Note: the PDK is modified. The flow below ran on ASAP7 with modified .lib files, in which the cells' delays, pin capacitances and power were randomly rescaled. The results are therefore not those of the original ASAP7. The other PDK files (.lef, .gds, wire RC) are unchanged.

==> config.mk <==
export PLATFORM = asap7
export DESIGN_NAME = if_fetch
export DESIGN_NICKNAME = d
export VERILOG_FILES = /design/src/rtl/if_fetch.sv
export SDC_FILE = /design/constraint.sdc
export NUM_CORES = 1
export LEC_CHECK = 0
export BUFFER_PORTS_ARGS = -buffer_cell BUFx2_ASAP7_75t_R
export CORE_MARGIN = 1
export CORE_UTILIZATION = 58
export CORNER = TC
export CTS_BUF_LIST = BUFx4_ASAP7_75t_R BUFx8_ASAP7_75t_R
export DETAILED_ROUTE_END_ITERATION = 16
export PLACE_DENSITY = 0.84
export SYNTH_ARGS = -nofsm -noshare
export SYNTH_HDL_FRONTEND = slang
export SYNTH_SLANG_ARGS = --single-unit
export TC_NLDM_LIB_FILES = /design/modified/asap7sc7p5t_AO_RVT_TT_nldm_211120.lib /design/modified/asap7sc7p5t_INVBUF_RVT_TT_nldm_220122.lib /design/modified/asap7sc7p5t_OA_RVT_TT_nldm_211120.lib /design/modified/asap7sc7p5t_SIMPLE_RVT_TT_nldm_211120.lib /design/modified/asap7sc7p5t_SEQ_RVT_TT_nldm_220123.lib
export TNS_END_PERCENT = 5
==> constraint.sdc <==
# times in ps, capacitances in fF
create_clock -name clk -period 190 [get_ports clk]
set_clock_uncertainty 10 [all_clocks]
set_input_delay 47.5 -clock clk [delete_from_list [all_inputs] [get_ports clk]]
set_output_delay 47.5 -clock clk [all_outputs]
set_load 0.5 [all_outputs]
==> src/rtl/if_fetch.sv <==
// -----------------------------------------------------------------------------
// if_fetch -- instruction fetch stage
//
// Takes the fetch address from the pc stage and issues one read on the
// instruction bus. It keeps at most one read outstanding. The returned word is
// placed in the if_* output registers for decode. If decode is stalled and its
// slot is still occupied, the word is parked in a one-entry hold buffer.
// An exception flush empties the output slot and the hold buffer. It also
// discards a read that is already in flight.
//
// Ports
//   clk           single clock, all state updates on the rising edge
//   rst           asynchronous, active-low reset
//   pc            fetch address (already muxed with the exception vector)
//   except        exception flush, asserted in the same cycle as the pc stage
//   stall_id      decode cannot accept the if_* entry this cycle
//   fetch_stall   stall to the pc stage; low only when pc is accepted
//   inst_req      instruction bus request
//   inst_addr     instruction bus request address
//   inst_addr_ok  bus accepted the address this cycle
//   inst_data_ok  bus read data valid this cycle
//   inst_rdata    bus read data
//   if_valid      if_pc / if_inst / if_adel valid to decode
//   if_pc         address of the presented instruction
//   if_inst       presented instruction word
//   if_adel       address-error flag of the presented entry
//
// Configuration
//   IF_ADEL_CHECK_EN  when defined, a misaligned pc (pc[1:0] != 0) is not sent
//                     to the bus. Instead it is presented directly to decode as
//                     an address-error entry with if_inst = 0. When undefined,
//                     pc[1:0] is never examined and if_adel is always 0.
// -----------------------------------------------------------------------------

`ifndef W_ADDR
`define W_ADDR 32
`endif

module if_fetch (
   input  logic               clk,
   input  logic               rst,
   input  logic [`W_ADDR-1:0] pc,
   input  logic               except,
   input  logic               stall_id,
   output logic               fetch_stall,
   output logic               inst_req,
   output logic [`W_ADDR-1:0] inst_addr,
   input  logic               inst_addr_ok,
   input  logic               inst_data_ok,
   input  logic [31:0]        inst_rdata,
   output logic               if_valid,
   output logic [`W_ADDR-1:0] if_pc,
   output logic [31:0]        if_inst,
   output logic               if_adel
);

   // IDLE : one cycle after reset, no request
   // ADDR : request on the bus with inst_addr = pc
   // DATA : address accepted, waiting for the read data
   // HOLD : data arrived while decode was stalled, parked in the hold buffer
   typedef enum logic [1:0] {
      IDLE = 2'd0,
      ADDR = 2'd1,
      DATA = 2'd2,
      HOLD = 2'd3
   } state_e;

   state_e             state_q,    state_d;
   logic [`W_ADDR-1:0] req_pc_q,   req_pc_d;
   logic               discard_q,  discard_d;
   logic [`W_ADDR-1:0] hold_pc_q,  hold_pc_d;
   logic [31:0]        hold_inst_q, hold_inst_d;
   logic               if_valid_q, if_valid_d;
   logic [`W_ADDR-1:0] if_pc_q,    if_pc_d;
   logic [31:0]        if_inst_q,  if_inst_d;
   logic               if_adel_q,  if_adel_d;

   logic               slot_free;
   logic               pc_misaligned;

   // Output load request and the entry to load, gathered from the FSM.
   logic               load_req;
   logic [`W_ADDR-1:0] load_pc;
   logic [31:0]        load_inst;
   logic               load_adel;

   // Decode can take a new entry at the next edge when it either has nothing
   // now or is consuming what it has.
   assign slot_free = ~if_valid_q | ~stall_id;

`ifdef IF_ADEL_CHECK_EN
   assign pc_misaligned = (state_q == ADDR) && (pc[1:0] != 2'b00);
`else
   assign pc_misaligned = 1'b0;
`endif

   // ---------------------------------------------------------------------------
   // Bus request and pc-stage handshake (combinational so that reset and
   // inst_addr_ok take effect in the same cycle)
   // ---------------------------------------------------------------------------
   always_comb begin
      inst_req    = 1'b0;
      inst_addr   = pc;
      fetch_stall = 1'b1;
      if (state_q == ADDR) begin
         if (pc_misaligned) begin
            // The error entry goes straight to the output slot, so pc is
            // accepted only when that load can really happen.
            fetch_stall = ~(slot_free & ~except);
         end else begin
            inst_req    = 1'b1;
            fetch_stall = ~inst_addr_ok;
         end
      end
   end

   // ---------------------------------------------------------------------------
   // Next-state logic
   // ---------------------------------------------------------------------------
   always_comb begin
      // NOTE: every signal gets a default here first; a path that forgets to
      // assign one would otherwise infer a latch.
      state_d     = state_q;
      req_pc_d    = req_pc_q;
      discard_d   = discard_q;
      hold_pc_d   = hold_pc_q;
      hold_inst_d = hold_inst_q;
      if_pc_d     = if_pc_q;
      if_inst_d   = if_inst_q;
      if_adel_d   = if_adel_q;
      // A presented entry survives only while decode stalls on it.
      if_valid_d  = if_valid_q & stall_id;

      load_req  = 1'b0;
      load_pc   = req_pc_q;
      load_inst = inst_rdata;
      load_adel = 1'b0;

      unique case (state_q)
         IDLE: begin
            state_d = ADDR;
         end

         ADDR: begin
            if (pc_misaligned) begin
               if (slot_free) begin
                  load_req  = 1'b1;
                  load_pc   = pc;
                  load_inst = 32'h0;
                  load_adel = 1'b1;
               end
            end else if (inst_addr_ok) begin
               // An accept during except is the handler fetch, so it is kept.
               req_pc_d  = pc;
               discard_d = 1'b0;
               state_d   = DATA;
            end
         end

         DATA: begin
            if (except) begin
               // The read in flight belongs to the flushed stream. If its data
               // arrives in this same cycle, drop it now. Otherwise remember to
               // drop it when it arrives.
               if (inst_data_ok) begin
                  discard_d = 1'b0;
                  state_d   = ADDR;
               end else begin
                  discard_d = 1'b1;
               end
            end else if (inst_data_ok) begin
               if (discard_q) begin
                  discard_d = 1'b0;
                  state_d   = ADDR;
               end else if (slot_free) begin
                  load_req = 1'b1;
                  state_d  = ADDR;
               end else begin
                  hold_pc_d   = req_pc_q;
                  hold_inst_d = inst_rdata;
                  state_d     = HOLD;
               end
            end
         end

         HOLD: begin
            if (except) begin
               state_d = ADDR;
            end else if (!stall_id) begin
               load_req  = 1'b1;
               load_pc   = hold_pc_q;
               load_inst = hold_inst_q;
               state_d   = ADDR;
            end
         end

         default: begin
            state_d = IDLE;
         end
      endcase

      // except beats every load and every held entry.
      if (load_req && !except) begin
         if_valid_d = 1'b1;
         if_pc_d    = load_pc;
         if_inst_d  = load_inst;
         if_adel_d  = load_adel;
      end
      if (except) begin
         if_valid_d = 1'b0;
      end
   end

   // ---------------------------------------------------------------------------
   // State registers
   // ---------------------------------------------------------------------------
   always_ff @(posedge clk or negedge rst) begin
      if (!rst) begin
         // NOTE: the datapath registers are reset too, so decode and the hold
         // buffer never expose stale words after reset; they are few and cheap.
         state_q     <= IDLE;
         req_pc_q    <= '0;
         discard_q   <= 1'b0;
         hold_pc_q   <= '0;
         hold_inst_q <= '0;
         if_valid_q  <= 1'b0;
         if_pc_q     <= '0;
         if_inst_q   <= '0;
         if_adel_q   <= 1'b0;
      end else begin
         // NOTE: non-blocking assignments, so every register samples the
         // values from before the edge, whatever the statement order.
         state_q     <= state_d;
         req_pc_q    <= req_pc_d;
         discard_q   <= discard_d;
         hold_pc_q   <= hold_pc_d;
         hold_inst_q <= hold_inst_d;
         if_valid_q  <= if_valid_d;
         if_pc_q     <= if_pc_d;
         if_inst_q   <= if_inst_d;
         if_adel_q   <= if_adel_d;
      end
   end

   assign if_valid = if_valid_q;
   assign if_pc    = if_pc_q;
   assign if_inst  = if_inst_q;
   assign if_adel  = if_adel_q;

endmodule

==> asap7_excerpts/config.mk <==
# From asap7/config.mk (excerpt)
# A value set with ?= is a default, which the design's own settings replace.
export DONT_USE_CELLS          = *x1p*_ASAP7* *xp*_ASAP7*
export DONT_USE_CELLS          += SDF* ICG*
export IO_PLACER_H             ?= M4
export IO_PLACER_V             ?= M5
export MIN_ROUTING_LAYER       ?= M2
export MIN_CLK_ROUTING_LAYER   ?= M4
export MAX_ROUTING_LAYER       ?= M7
==> asap7_excerpts/tech.lef <==
# From asap7/lef/asap7_tech_1x_201209.lef (excerpt)
LAYER M1
  TYPE ROUTING ;
  DIRECTION VERTICAL ;
  PITCH 0.036 ;
  WIDTH 0.018 ;
END M1
LAYER M2
  TYPE ROUTING ;
  DIRECTION HORIZONTAL ;
  WIDTH 0.018 ;
  PITCH 0.045 0.036 ;
END M2
LAYER M3
  TYPE ROUTING ;
  DIRECTION VERTICAL ;
  PITCH 0.036 ;
  WIDTH 0.018 ;
END M3
LAYER M4
  TYPE ROUTING ;
  DIRECTION HORIZONTAL ;
  PITCH 0.048 ;
  WIDTH 0.024 ;
END M4
LAYER M5
  TYPE ROUTING ;
  DIRECTION VERTICAL ;
  PITCH 0.048 ;
  WIDTH 0.024 ;
END M5
LAYER M6
  TYPE ROUTING ;
  DIRECTION HORIZONTAL ;
  PITCH 0.064 ;
  WIDTH 0.032 ;
END M6
LAYER M7
  TYPE ROUTING ;
  DIRECTION VERTICAL ;
  PITCH 0.064 ;
  WIDTH 0.032 ;
  TYPE ROUTING ;
  DIRECTION VERTICAL ;
END M7
# From asap7/lef/asap7sc7p5t_28_R_1x_220121a.lef (excerpt)
SITE asap7sc7p5t
  CLASS CORE ;
  SIZE 0.054 BY 0.270 ;
END asap7sc7p5t
==> asap7_excerpts/setRC.tcl <==
# From asap7/setRC.tcl (excerpt)
# kohm/um and fF/um, for estimates until the routed wires are extracted.
set_layer_rc -layer M2 -resistance 4.62311E-02 -capacitance 1.84542E-01
set_layer_rc -layer M3 -resistance 3.63251E-02 -capacitance 1.53955E-01
set_layer_rc -layer M4 -resistance 2.03083E-02 -capacitance 1.89434E-01
set_layer_rc -layer M5 -resistance 1.93005E-02 -capacitance 1.71593E-01
set_layer_rc -layer M6 -resistance 1.18619E-02 -capacitance 1.76146E-01
set_layer_rc -layer M7 -resistance 1.25311E-02 -capacitance 1.47030E-01
set_wire_rc -signal -resistance 3.23151E-02 -capacitance 1.73323E-01
set_wire_rc -clock -resistance 5.13971E-02 -capacitance 1.44549E-01
==> asap7_excerpts/modified/cells.lib <==
/* modified .lib (not the original values) */
/* Excerpt of the modified library that the flow read. Cells: for some kinds of gate, the type with
   the most instances after synthesis of the first run. It also covers part of the worst setup path
   after layout of the first run. Delay tables are given for some arcs of that path, cut to the rows
   and columns near its slews and loads. Further tables are examples, with their first few index
   points only. Units and nominal conditions, the same in each file, are given once. Everything else
   is left out. */
/* /design/modified/asap7sc7p5t_AO_RVT_TT_nldm_211120.lib (modified) */
library (asap7sc7p5t_AO_RVT_TT_nldm_211120) {
  delay_model : table_lookup;
  capacitive_load_unit (1,ff);
  leakage_power_unit : "1pW";
  time_unit : "1ps";
  voltage_unit : "1V";
  nom_voltage : 0.7;
  lu_table_template (delay_template_7x7_x1) {
    variable_1 : input_net_transition;
    variable_2 : total_output_net_capacitance;
  }
  cell (AOI21x1_ASAP7_75t_R) {
    area : 0.11664;
    leakage_power () {
      value : 129.498;
    }
    pin (Y) {
      direction : output;
      function : "(!A1 * !B) + (!A2 * !B)";
      timing () {
        related_pin : "A1";
        timing_sense : negative_unate;
        timing_type : combinational;
        cell_rise (delay_template_7x7_x1) {
          index_1 ("5, 10, 20");
          index_2 ("0.36, 0.72, 1.44");
          values ( \
            "4.60543, 5.46671, 7.12163", \
            "5.30841, 6.16151, 7.82634", \
            "6.35729, 7.38427, 9.23434" \
          );
        }
      }
    }
    pin (A1) {
      direction : input;
      capacitance : 0.767639;
    }
    pin (A2) {
      direction : input;
      capacitance : 0.664669;
    }
    pin (B) {
      direction : input;
      capacitance : 0.782715;
    }
  }
}
/* /design/modified/asap7sc7p5t_INVBUF_RVT_TT_nldm_220122.lib (modified) */
library (asap7sc7p5t_INVBUF_RVT_TT_nldm_211120) {
  lu_table_template (delay_template_7x7_x1) {
    variable_1 : input_net_transition;
    variable_2 : total_output_net_capacitance;
  }
  power_lut_template (power_template_7x7_x1) {
    variable_1 : input_transition_time;
    variable_2 : total_output_net_capacitance;
  }
  cell (BUFx2_ASAP7_75t_R) {
    area : 0.0729;
    leakage_power () {
      value : 65.4845;
    }
    pin (Y) {
      direction : output;
      function : "A";
      timing () {
        related_pin : "A";
        timing_sense : positive_unate;
        timing_type : combinational;
        cell_fall (delay_template_7x7_x1) {
          index_1 ("5, 10");
          index_2 ("1.44, 2.88, 5.76");
          values ( \
            "9.41919, 10.974, 13.6581", \
            "10.2787, 11.8446, 14.5289" \
          );
        }
      }
      internal_power () {
        related_pin : "A";
        rise_power (power_template_7x7_x1) {
          index_1 ("5, 10, 20");
          index_2 ("1.44, 2.88, 5.76");
          values ( \
            "0.24331, 0.254946, 0.265453", \
            "0.238207, 0.248877, 0.260775", \
            "0.227585, 0.234396, 0.242036" \
          );
        }
      }
    }
    pin (A) {
      direction : input;
      capacitance : 0.368653;
    }
  }
  cell (INVx1_ASAP7_75t_R) {
    area : 0.04374;
    leakage_power () {
      value : 28.1373;
    }
    pin (Y) {
      direction : output;
      function : "!A";
      timing () {
        related_pin : "A";
        timing_sense : negative_unate;
        timing_type : combinational;
        cell_fall (delay_template_7x7_x1) {
          index_1 ("5, 10, 20");
          index_2 ("0.72, 1.44");
          values ( \
            "5.04435, 7.05282", \
            "6.47894, 8.53406", \
            "8.48912, 11.2344" \
          );
        }
      }
    }
    pin (A) {
      direction : input;
      capacitance : 0.52074;
    }
  }
  cell (INVx2_ASAP7_75t_R) {
    area : 0.05832;
    pin (Y) {
      direction : output;
      function : "!A";
      timing () {
        related_pin : "A";
        timing_sense : negative_unate;
        timing_type : combinational;
        cell_rise (delay_template_7x7_x1) {
          index_1 ("20, 40");
          index_2 ("2.88, 5.76, 11.52");
          values ( \
            "12.4481, 17.4556, 26.9748", \
            "16.8701, 23.3614, 33.2642" \
          );
        }
      }
    }
    pin (A) {
      direction : input;
      capacitance : 1.00196;
    }
  }
}
/* /design/modified/asap7sc7p5t_OA_RVT_TT_nldm_211120.lib (modified) */
library (asap7sc7p5t_OA_RVT_TT_nldm_211120) {
  lu_table_template (delay_template_7x7_x1) {
    variable_1 : input_net_transition;
    variable_2 : total_output_net_capacitance;
  }
  cell (OA211x2_ASAP7_75t_R) {
    area : 0.11664;
    leakage_power () {
      value : 118.834;
    }
    pin (Y) {
      direction : output;
      function : "(A1 * B * C) + (A2 * B * C)";
      timing () {
        related_pin : "A1";
        timing_sense : positive_unate;
        timing_type : combinational;
        cell_rise (delay_template_7x7_x1) {
          index_1 ("5, 10, 20");
          index_2 ("1.44, 2.88");
          values ( \
            "16.6715, 19.3247", \
            "17.5644, 20.2209", \
            "19.5258, 22.1727" \
          );
        }
      }
    }
    pin (A1) {
      direction : input;
      capacitance : 0.356307;
    }
    pin (A2) {
      direction : input;
      capacitance : 0.377343;
    }
    pin (B) {
      direction : input;
      capacitance : 0.287483;
    }
    pin (C) {
      direction : input;
      capacitance : 0.295251;
    }
  }
}
/* /design/modified/asap7sc7p5t_SIMPLE_RVT_TT_nldm_211120.lib (modified) */
library (asap7sc7p5t_SIMPLE_RVT_TT_nldm_211120) {
  lu_table_template (delay_template_7x7_x1) {
    variable_1 : input_net_transition;
    variable_2 : total_output_net_capacitance;
  }
  power_lut_template (power_template_7x7_x1) {
    variable_1 : input_transition_time;
    variable_2 : total_output_net_capacitance;
  }
  cell (AND3x4_ASAP7_75t_R) {
    area : 0.20412;
    pin (Y) {
      direction : output;
      function : "(A * B * C)";
      timing () {
        related_pin : "B";
        timing_sense : positive_unate;
        timing_type : combinational;
        cell_rise (delay_template_7x7_x1) {
          index_1 ("10, 20");
          index_2 ("2.88, 5.76, 11.52");
          values ( \
            "20.8453, 23.9325, 29.0546", \
            "22.6845, 25.7599, 30.883" \
          );
        }
      }
    }
    pin (A) {
      direction : input;
      capacitance : 0.845674;
    }
    pin (B) {
      direction : input;
      capacitance : 0.809917;
    }
    pin (C) {
      direction : input;
      capacitance : 0.837072;
    }
  }
  cell (AND4x1_ASAP7_75t_R) {
    area : 0.10206;
    leakage_power () {
      value : 79.2299;
    }
    pin (Y) {
      direction : output;
      function : "(A * B * C * D)";
      internal_power () {
        related_pin : "D";
        rise_power (power_template_7x7_x1) {
          index_1 ("5, 10");
          index_2 ("0.72, 1.44");
          values ( \
            "0.104243, 0.107934", \
            "0.100949, 0.104537" \
          );
        }
      }
    }
    pin (A) {
      direction : input;
      capacitance : 0.505427;
    }
    pin (B) {
      direction : input;
      capacitance : 0.469643;
    }
    pin (C) {
      direction : input;
      capacitance : 0.466908;
    }
    pin (D) {
      direction : input;
      capacitance : 0.482612;
    }
  }
  cell (NAND2x1_ASAP7_75t_R) {
    area : 0.08748;
    leakage_power () {
      value : 90.3231;
    }
    pin (Y) {
      direction : output;
      function : "(!A) + (!B)";
      timing () {
        related_pin : "A";
        timing_sense : negative_unate;
        timing_type : combinational;
        cell_rise (delay_template_7x7_x1) {
          index_1 ("5, 10, 20");
          index_2 ("0.72, 1.44, 2.88");
          values ( \
            "8.09414, 10.4062, 14.9158", \
            "9.43215, 11.8201, 16.3146", \
            "12.2855, 14.6285, 19.1787" \
          );
        }
      }
    }
    pin (A) {
      direction : input;
      capacitance : 0.930772;
    }
    pin (B) {
      direction : input;
      capacitance : 0.930911;
    }
  }
  cell (NOR2x1_ASAP7_75t_R) {
    area : 0.08748;
    leakage_power () {
      value : 75.4978;
    }
    pin (Y) {
      direction : output;
      function : "(!A * !B)";
      timing () {
        related_pin : "A";
        timing_sense : negative_unate;
        timing_type : combinational;
        cell_rise (delay_template_7x7_x1) {
          index_1 ("5, 10");
          index_2 ("0.72, 1.44, 2.88");
          values ( \
            "5.7926, 7.54369, 10.9934", \
            "6.73104, 8.49596, 11.9636" \
          );
        }
      }
    }
    pin (A) {
      direction : input;
      capacitance : 0.680925;
    }
    pin (B) {
      direction : input;
      capacitance : 0.691682;
    }
  }
  cell (OR3x1_ASAP7_75t_R) {
    area : 0.08748;
    leakage_power () {
      value : 45.4418;
    }
    pin (Y) {
      direction : output;
      function : "(A) + (B) + (C)";
      timing () {
        related_pin : "A";
        timing_sense : positive_unate;
        timing_type : combinational;
        cell_rise (delay_template_7x7_x1) {
          index_1 ("5, 10, 20");
          index_2 ("0.72, 1.44");
          values ( \
            "7.71673, 9.4917", \
            "8.68863, 10.4602", \
            "10.3561, 12.132" \
          );
        }
      }
    }
    pin (A) {
      direction : input;
      capacitance : 0.579679;
    }
    pin (B) {
      direction : input;
      capacitance : 0.542001;
    }
    pin (C) {
      direction : input;
      capacitance : 0.542281;
    }
  }
  cell (TIEHIx1_ASAP7_75t_R) {
    area : 0.04374;
    leakage_power () {
      value : 0.701466;
    }
    pin (H) {
      direction : output;
      function : "1";
    }
  }
}
/* /design/modified/asap7sc7p5t_SEQ_RVT_TT_nldm_220123.lib (modified) */
library (asap7sc7p5t_SEQ_RVT_TT_nldm_220123) {
  lu_table_template (delay_template_7x7) {
    variable_1 : input_net_transition;
    variable_2 : total_output_net_capacitance;
  }
  power_lut_template (passive_power_template_7x1) {
    variable_1 : input_transition_time;
  }
  cell (DFFASRHQNx1_ASAP7_75t_R) {
    area : 0.37908;
    leakage_power () {
      value : 225.073;
    }
    pin (QN) {
      direction : output;
      function : "IQN";
      timing () {
        related_pin : "CLK";
        timing_sense : non_unate;
        timing_type : rising_edge;
        cell_fall (delay_template_7x7) {
          index_1 ("10, 20");
          index_2 ("0.72, 1.44, 2.88");
          values ( \
            "37.8195, 41.9005, 48.2618", \
            "40.1696, 44.2518, 50.6143" \
          );
        }
      }
    }
    pin (CLK) {
      direction : input;
      capacitance : 0.45827;
      internal_power () {
        when : "(!D * !RESETN * !SETN * !QN)";
        rise_power (passive_power_template_7x1) {
          index_1 ("5, 10");
          values ( \
            "0.296386, 0.29316" \
          );
        }
      }
    }
    pin (D) {
      direction : input;
      capacitance : 0.556062;
    }
    pin (RESETN) {
      direction : input;
      capacitance : 0.732392;
    }
    pin (SETN) {
      direction : input;
      capacitance : 1.06866;
    }
    ff (IQN,IQNN) {
      clear : "!SETN";
      clocked_on : "CLK";
      next_state : "!D";
      preset : "!RESETN";
    }
  }
}
Results with the modified .lib:
### Use of the excerpt's cells after synthesis of the first run

Instances and area
* DFFASRHQNx1: number 164, area 62.169 µm²
* BUFx2: number 121, area 8.821 µm²
* INVx1: number 102, area 4.461 µm²
* AND4x1: number 98, area 10.002 µm²
* AOI21x1: number 65, area 7.582 µm²
* NOR2x1: number 33, area 2.887 µm²
* NAND2x1: number 3, area 0.262 µm²
* OR3x1: number 2, area 0.175 µm²
* AND3x4: number 1, area 0.204 µm²
* OA211x2: number 1, area 0.117 µm²
* INVx2: number 1, area 0.058 µm²
* TIEHIx1: number 1, area 0.044 µm²
* types not in the excerpt (13): number 220, area 26.958 µm²
* all cells: number 812, area 123.740 µm²

### Worst setup path after layout of the first run, arc by arc

With extracted wires. A load is pins plus wire; the timer also models wire resistance, so a delay can differ from the table's value at that load.

* path kind: reg-to-output
* clock arrival at the launching flip-flop: 34.3 ps

Arc by arc
* DFFASRHQNx1: timing arc CLK -> QN, edge in and out rise -> fall, input wire delay 0.0 ps, input slew 10.4 ps, output load 2.30 fF, arc delay 45.7 ps
* INVx2: timing arc A -> Y, edge in and out fall -> rise, input wire delay 0.3 ps, input slew 24.4 ps, output load 3.13 fF, arc delay 13.8 ps
* AND3x4: timing arc B -> Y, edge in and out rise -> rise, input wire delay 0.3 ps, input slew 16.6 ps, output load 1.71 fF, arc delay 20.8 ps
* INVx1: timing arc A -> Y, edge in and out rise -> fall, input wire delay 0.2 ps, input slew 8.8 ps, output load 0.45 fF, arc delay 5.4 ps
* BUFx2: timing arc A -> Y, edge in and out fall -> fall, input wire delay 0.0 ps, input slew 4.8 ps, output load 0.71 fF, arc delay 8.6 ps

* arrival: 129.3 ps
* required time: 132.5 ps
* path slack: 3.2 ps

Results with the modified .lib:
==> reports/results.tsv, run 1 <==
metric	value	unit
status	finished, final reports clean	
drive_gt1_share	27.8	%
clock_latency	35	ps
clk_pin_slew	10	ps
crit_type	reg -> out	
via_per_inst	7.17	
layout.nets	1122	
hold_class	in -> async	
cp.arrival	129	ps
final-seq-area	62.2	µm²
drt_wl_total	2.44	mm
floorplan.die.width	16.6	µm
grt_usage	10.8	%
setup_viol	0	
dr.first_iter.drc_count	240	
yosysTopAreaCell	DFFASRHQNx1	
cts_num_sinks	164	
multi_input_area	46.7	µm²
synthesis.area	124	µm²
num_rows	53	
cts_buffer_depth	2	
drcViolationCount	0	
htree_levels	4	
vias	8364	
dp_slack	23.7	ps
vdd_drop_max	9.39	mV
worst_pin_slew	86.4	ps
p_leak	0.0780	µW
fmax	5350	MHz
finalCritPeriodShare	98.3	%
endpoint_kind	primary output	
crit_fanout	5	
crit_required	133	ps
synthFlopType	DFFASRHQNx1	
first_pass_iters	5	
grt_first_pass_wirelength	3.93	mm
maxSlewHeadroom	73.0	%
die_h	16.6	µm
ys_seq_area_share	50.2	%
wl_m3	1.21	mm
grt_overflow	0	
cts_tree	done	
grt_max_degree	68	
drv_cap	0	
grt_pass1_vias	7724	
m2Wirelength	859	µm
port-buffer-count	168	
dieArea	276	µm²
yosysUniqueCellTypes	25	
synth-seq-cells	164	
avgSynthCellArea	0.152	µm²
ant_nets	0	
hold_viol	0	
yosys-top-cells-count	DFFASRHQNx1 (164), BUFx2 (121), INVx1 (102), AND4x1 (98), AND2x2 (67)	
place.gp.congestion	0.551	
cts_root_buf	BUFx4	
wire_per_inst	2.09	µm
start_util	59.3	%
ios	170	
synthArstFlopShare	100	%
coreArea	209	µm²
antenna_cells	0	
post-synth-top-count-cell	DFFASRHQNx1	
layout_setup_ws	3.22	ps
route.m4.wl	302	µm
tritoncts.num_buffers	17	
fill_cells	1035	
start_kind	register	
power	3970	µW
syn2layout_area_growth	16.0	%
postPlaceCellArea	140	µm²
min_period	187	ps
ys_top_cells_by_area	DFFASRHQNx1 (50%), AOI221x1 (10%), AND4x1 (8.1%), BUFx2 (7.1%), AOI21x1 (6.1%)	
slew_violations	0	
synth_top_area_share	50.2	%
ys_warn_count	1	
postLayoutCellArea	144	µm²
postSynthCellCount	812	
dp_hpwl	1.67	mm
p_per_area	27700	nW/µm²
-- routing by layer --
layer  vias up  GRT usage [%]  share of wire [%]
M1        3044              -                  -
M2        4541           26.0                 35
M3         690           21.1                 50
M4          89           3.45                 12
M5           0           2.52                2.6
M6           0              0                  0
M7           -              0                  0
-- flip-flops by register name, indices dropped and copies added (netlist names) --
register and count:
if_inst 32, hold_inst_q 32, if_valid 1, discard_q 1, if_pc 32, hold_pc_q 32, state_q 2, req_pc_q 32
-- worst paths after layout --
path                                   start               to  slack [ps]  depth (start not counted)
worst max register to register    state_q[1]      if_inst[14]          10                          5
min in group clk                      pc[18]     req_pc_q[18]          11                          2
worst min-delay path                     rst  hold_inst_q[14]           6                          1
max in group asynchronous                rst        if_pc[24]         108                          2
worst max-delay path              state_q[0]      fetch_stall           3                          4
worst min register to register  hold_pc_q[4]     hold_pc_q[4]          26                          1
-- kinds of logic after synthesis --
logic type,after synthesis,synth area share [%]
buf+inv,241,12.1
flops,164,50.2
compound gates,165,19.3
simple gates,240,18.3
other cells,2,0.0707
-- critical path, cell delays in order, from the launching register on --
cell and delay, ps:
DFFASRHQNx1 46, INVx2 14, AND3x4 21, INVx1 5, BUFx2 9
-- area by class of cell --
class / instances / share of cell area [%]
Multi-Input combinational cell: 405 / 32.5
Clock buffer: 17 / 2.02
Tap cell: 106 / 2.15
Timing Repair Buffer: 195 / 11.3
Tie cell: 165 / 5.03
Sequential cell: 164 / 43.3
Clock inverter: 11 / 0.508
Inverter: 104 / 3.21
-- where the power goes --
group	total [µW]	switching, µW	leakage, µW	internal [µW]
Combinational	1300	505	0.0506	791
Clock	777	332	0.00228	445
Sequential	1900	228	0.0252	1670
Total	3970	1060	0.0780	2910
-- through the flow --
stage	instances	utilization, %	TNS (ps)	hold slack [ps]
2_1_floorplan	975	-	0	22.7
3_3_place_gp	1138	66.9	0	25.3
3_5_place_dp	1138	66.9	0	25.7
4_1_cts	1167	68.7	0	7.95
5_1_grt	1167	68.8	-1.11	5.63
6_report	1167	68.8	0	6.35
-- layout by cell type (no fill, tap or decap), drive strengths merged --
cell type  instances
OR3                2
OA21               1
INV              115
AO21              33
OR2                1
AOI21             65
DFFASRHQN        164
NAND3              2
BUF              212
OA211              1
TIELO              1
NAND2              3
AOI211             1
AO221              1
AND2              67
AOI221            63
AND3              34
AND4              98
TIEHI            164
NOR2              33
-- what timing repair did --
item                       in CTS  in global routing
gates cloned                    0                  0
resized for setup               0                  2
hold buffers                    0                  0
setup endpoints to repair       1                  1
setup buffers                   1                  0
No activity file was read; power rests on OpenSTA's default activity.
==> run 2: changes to the inputs <==
--- a/config.mk
+++ b/config.mk
@@ -8,9 +8,9 @@
 export BUFFER_PORTS_ARGS = -buffer_cell BUFx2_ASAP7_75t_R
 export CORE_MARGIN = 1
-export CORE_UTILIZATION = 58
+export CORE_UTILIZATION = 63
 export CORNER = TC
 export CTS_BUF_LIST = BUFx4_ASAP7_75t_R BUFx8_ASAP7_75t_R
 export DETAILED_ROUTE_END_ITERATION = 16
-export PLACE_DENSITY = 0.84
+export PLACE_DENSITY = 0.9
 export SYNTH_ARGS = -nofsm -noshare
 export SYNTH_HDL_FRONTEND = slang
==> constraint.sdc (replaced) <==
# times in ps, capacitances in fF
create_clock -name clk -period 220 [get_ports clk]
set_clock_uncertainty 10 [all_clocks]
set_input_delay 55 -clock clk [delete_from_list [all_inputs] [get_ports clk]]
set_output_delay 55 -clock clk [all_outputs]
set_load 5 [all_outputs]
Results with the modified .lib:
==> run 2 against run 1 <==
Effect of this change:
- final area shrank 0.26%
- critical endpoint unchanged
- routed wire length increased by 0.66%
- die area is 7.0% lower
- non-clock buffer count down 5
- sequential share of layout area increased by 0.11 points
- flip-flop and latch count is the same
- via count grew 0.99%
- register-to-register slack improved by 15 ps
- critical path depth unchanged
- worst hold slack better by 7.3 ps
- combinational power rose by 7%
- clock power fell by 4.6%
- highest routed layer unchanged
==> reports/results.tsv, run 2 (synthesis gave the netlist of run 1 again) <==
metric	value	unit	change
antenna_cells	0		unchanged
p_per_area	26300	nW/µm²	-5.0%
crit_buf_inv	3		unchanged
drive_gt1_share	27.8	%	about the same
slowest_stage	DFFASRHQNx1		
layout_commonest_cell	BUFx2		
fin_util	74.4	%	+5.5 points
via_per_inst	7.27		+1.4%
fmax	4830	MHz	
htree_levels	4		unchanged
hold_class	in -> async		
slew_violations	0		unchanged
layout.nets	1117		-0.45%
p_leak	0.0777	µW	-0.48%
start_util	64.3	%	+4.9 points
dp_hpwl	1.65	mm	-1.3%
clock_latency	36	ps	about the same
worst_pin_slew	86.3	ps	-0.142 ps
endpoint_kind	primary output		
status	finished, final reports clean		
dp_slack	34.6	ps	+10.9 ps
power	3760	µW	-5.3%
dr.first_iter.drc_count	290		+21%
ios	170		unchanged
max_stage_delay	47	ps	+2 ps
postPlaceCellArea	139	µm²	-0.61%
cts_num_sinks	164		unchanged
layout_setup_ws	12.9	ps	+9.63 ps
crit_family	flip-flops		
crit_type	reg -> out		
grt_max_degree	68		unchanged
setup_tns	0	ps	unchanged
setup_viol	0		unchanged
drt_wl_total	2.45	mm	+0.66%
wire_per_inst	2.11	µm	+1.1%
first_pass_iters	4		-1
ant_nets	0		unchanged
tritoncts.num_buffers	17		unchanged
rsz0062_at_grt	no		
grt_overflow	0		unchanged
syn2layout_area_growth	15.7	%	
clk_pin_slew	10	ps	about the same
postLayoutCellArea	143	µm²	-0.26%
drcViolationCount	0		unchanged
r2r_slack	25	ps	+15 ps
maxSlewHeadroom	73.0	%	about the same
vias	8447		+0.99%
crit_required	155	ps	+22 ps
reg2reg_depth	5		unchanged
grt_pass1_vias	7784		+0.78%
hold_viol	0		unchanged
dieArea	256	µm²	-7.0%
cts_root_buf	BUFx4		
vdd_drop_max	8.75	mV	-6.8%
cp_cell_sequence	INVx2, AND3x1, INVx1, BUFx2		
place.gp.congestion	0.557		+0.96%
cp.arrival	142	ps	+13 ps
grt_first_pass_wirelength	3.98	mm	+1.2%
num_rows	51		-3.8%
hold_buffers	0		unchanged
min_period	207	ps	
floorplan.die.width	16.0	µm	-3.6%
port-buffer-count	168		unchanged
grt_usage	11.7	%	+0.99 points
drv_cap	0		unchanged
r2r-start	state_q[1]		
finalCritPeriodShare	94.2	%	
r2r-end	if_inst[14]		
cts_tree	done		
crit_fanout	5		unchanged
die_h	16.0	µm	-3.6%
coreArea	193	µm²	-7.7%
layout_common_cells	BUFx2 (168), DFFASRHQNx1 (164), TIEHIx1 (164), INVx1 (102), AND4x1 (98)		
start_kind	register		
cts_buffer_depth	2		unchanged
fill_cells	908		-12%
-- run 2: layer usage --
layer / routed length, µm / GRT usage (%) / vias to the layer above
M1: - / - / 3038
M2: 826 / 28.2 / 4577
M3: 1240 / 23.3 / 726
M4: 304 / 3.07 / 106
M5: 80 / 3.30 / 0
M6: 0 / 0 / 0
M7: 0 / 0 / -
-- run 2: repair_timing --
item	CTS	global route
setup endpoints to repair	0	1
setup buffers	0	1
gates resized for setup	0	1
-- run 2: per-stage QoR --
step / instances / hold WS, ps
floorplan: 975 / 24.1
global placement: 1129 / 25.4
detailed placement: 1129 / 26.1
CTS: 1161 / 13.5
global route: 1162 / 12.9
finish: 1162 / 13.6
-- run 2: report_power, final --
group	total, µW	internal [µW]	switching [µW]	leakage, µW
clock	741	414	327	0.00273
sequential	1630	1440	192	0.0252
combinational	1390	681	707	0.0498
total	3760	2540	1230	0.0777
-- run 2: final cells by class --
cell class                      instances  area [µm²]  area share, %
Clock buffer                           17        2.90           2.03
Tap cell                              102        2.97           2.08
Timing Repair Buffer                  190        15.5           10.8
Multi-Input combinational cell        405        46.6           32.5
Tie cell                              165        7.22           5.04
Inverter                              104        4.61           3.22
Clock inverter                         15        1.31          0.916
Sequential cell                       164        62.2           43.4
-- run 2: worst max path at each step --
stage | from | end | slack (ps) | cells past startpoint
after CTS | state_q[0] | fetch_stall | 2 | 4
after global routing | state_q[0] | fetch_stall | 6 | 4
after floorplan | state_q[0] | fetch_stall | 27 | 5
after detailed placement | except | if_pc[2] | 35 | 6
after global placement | except | if_inst[10] | 36 | 6
final | state_q[0] | fetch_stall | 13 | 4
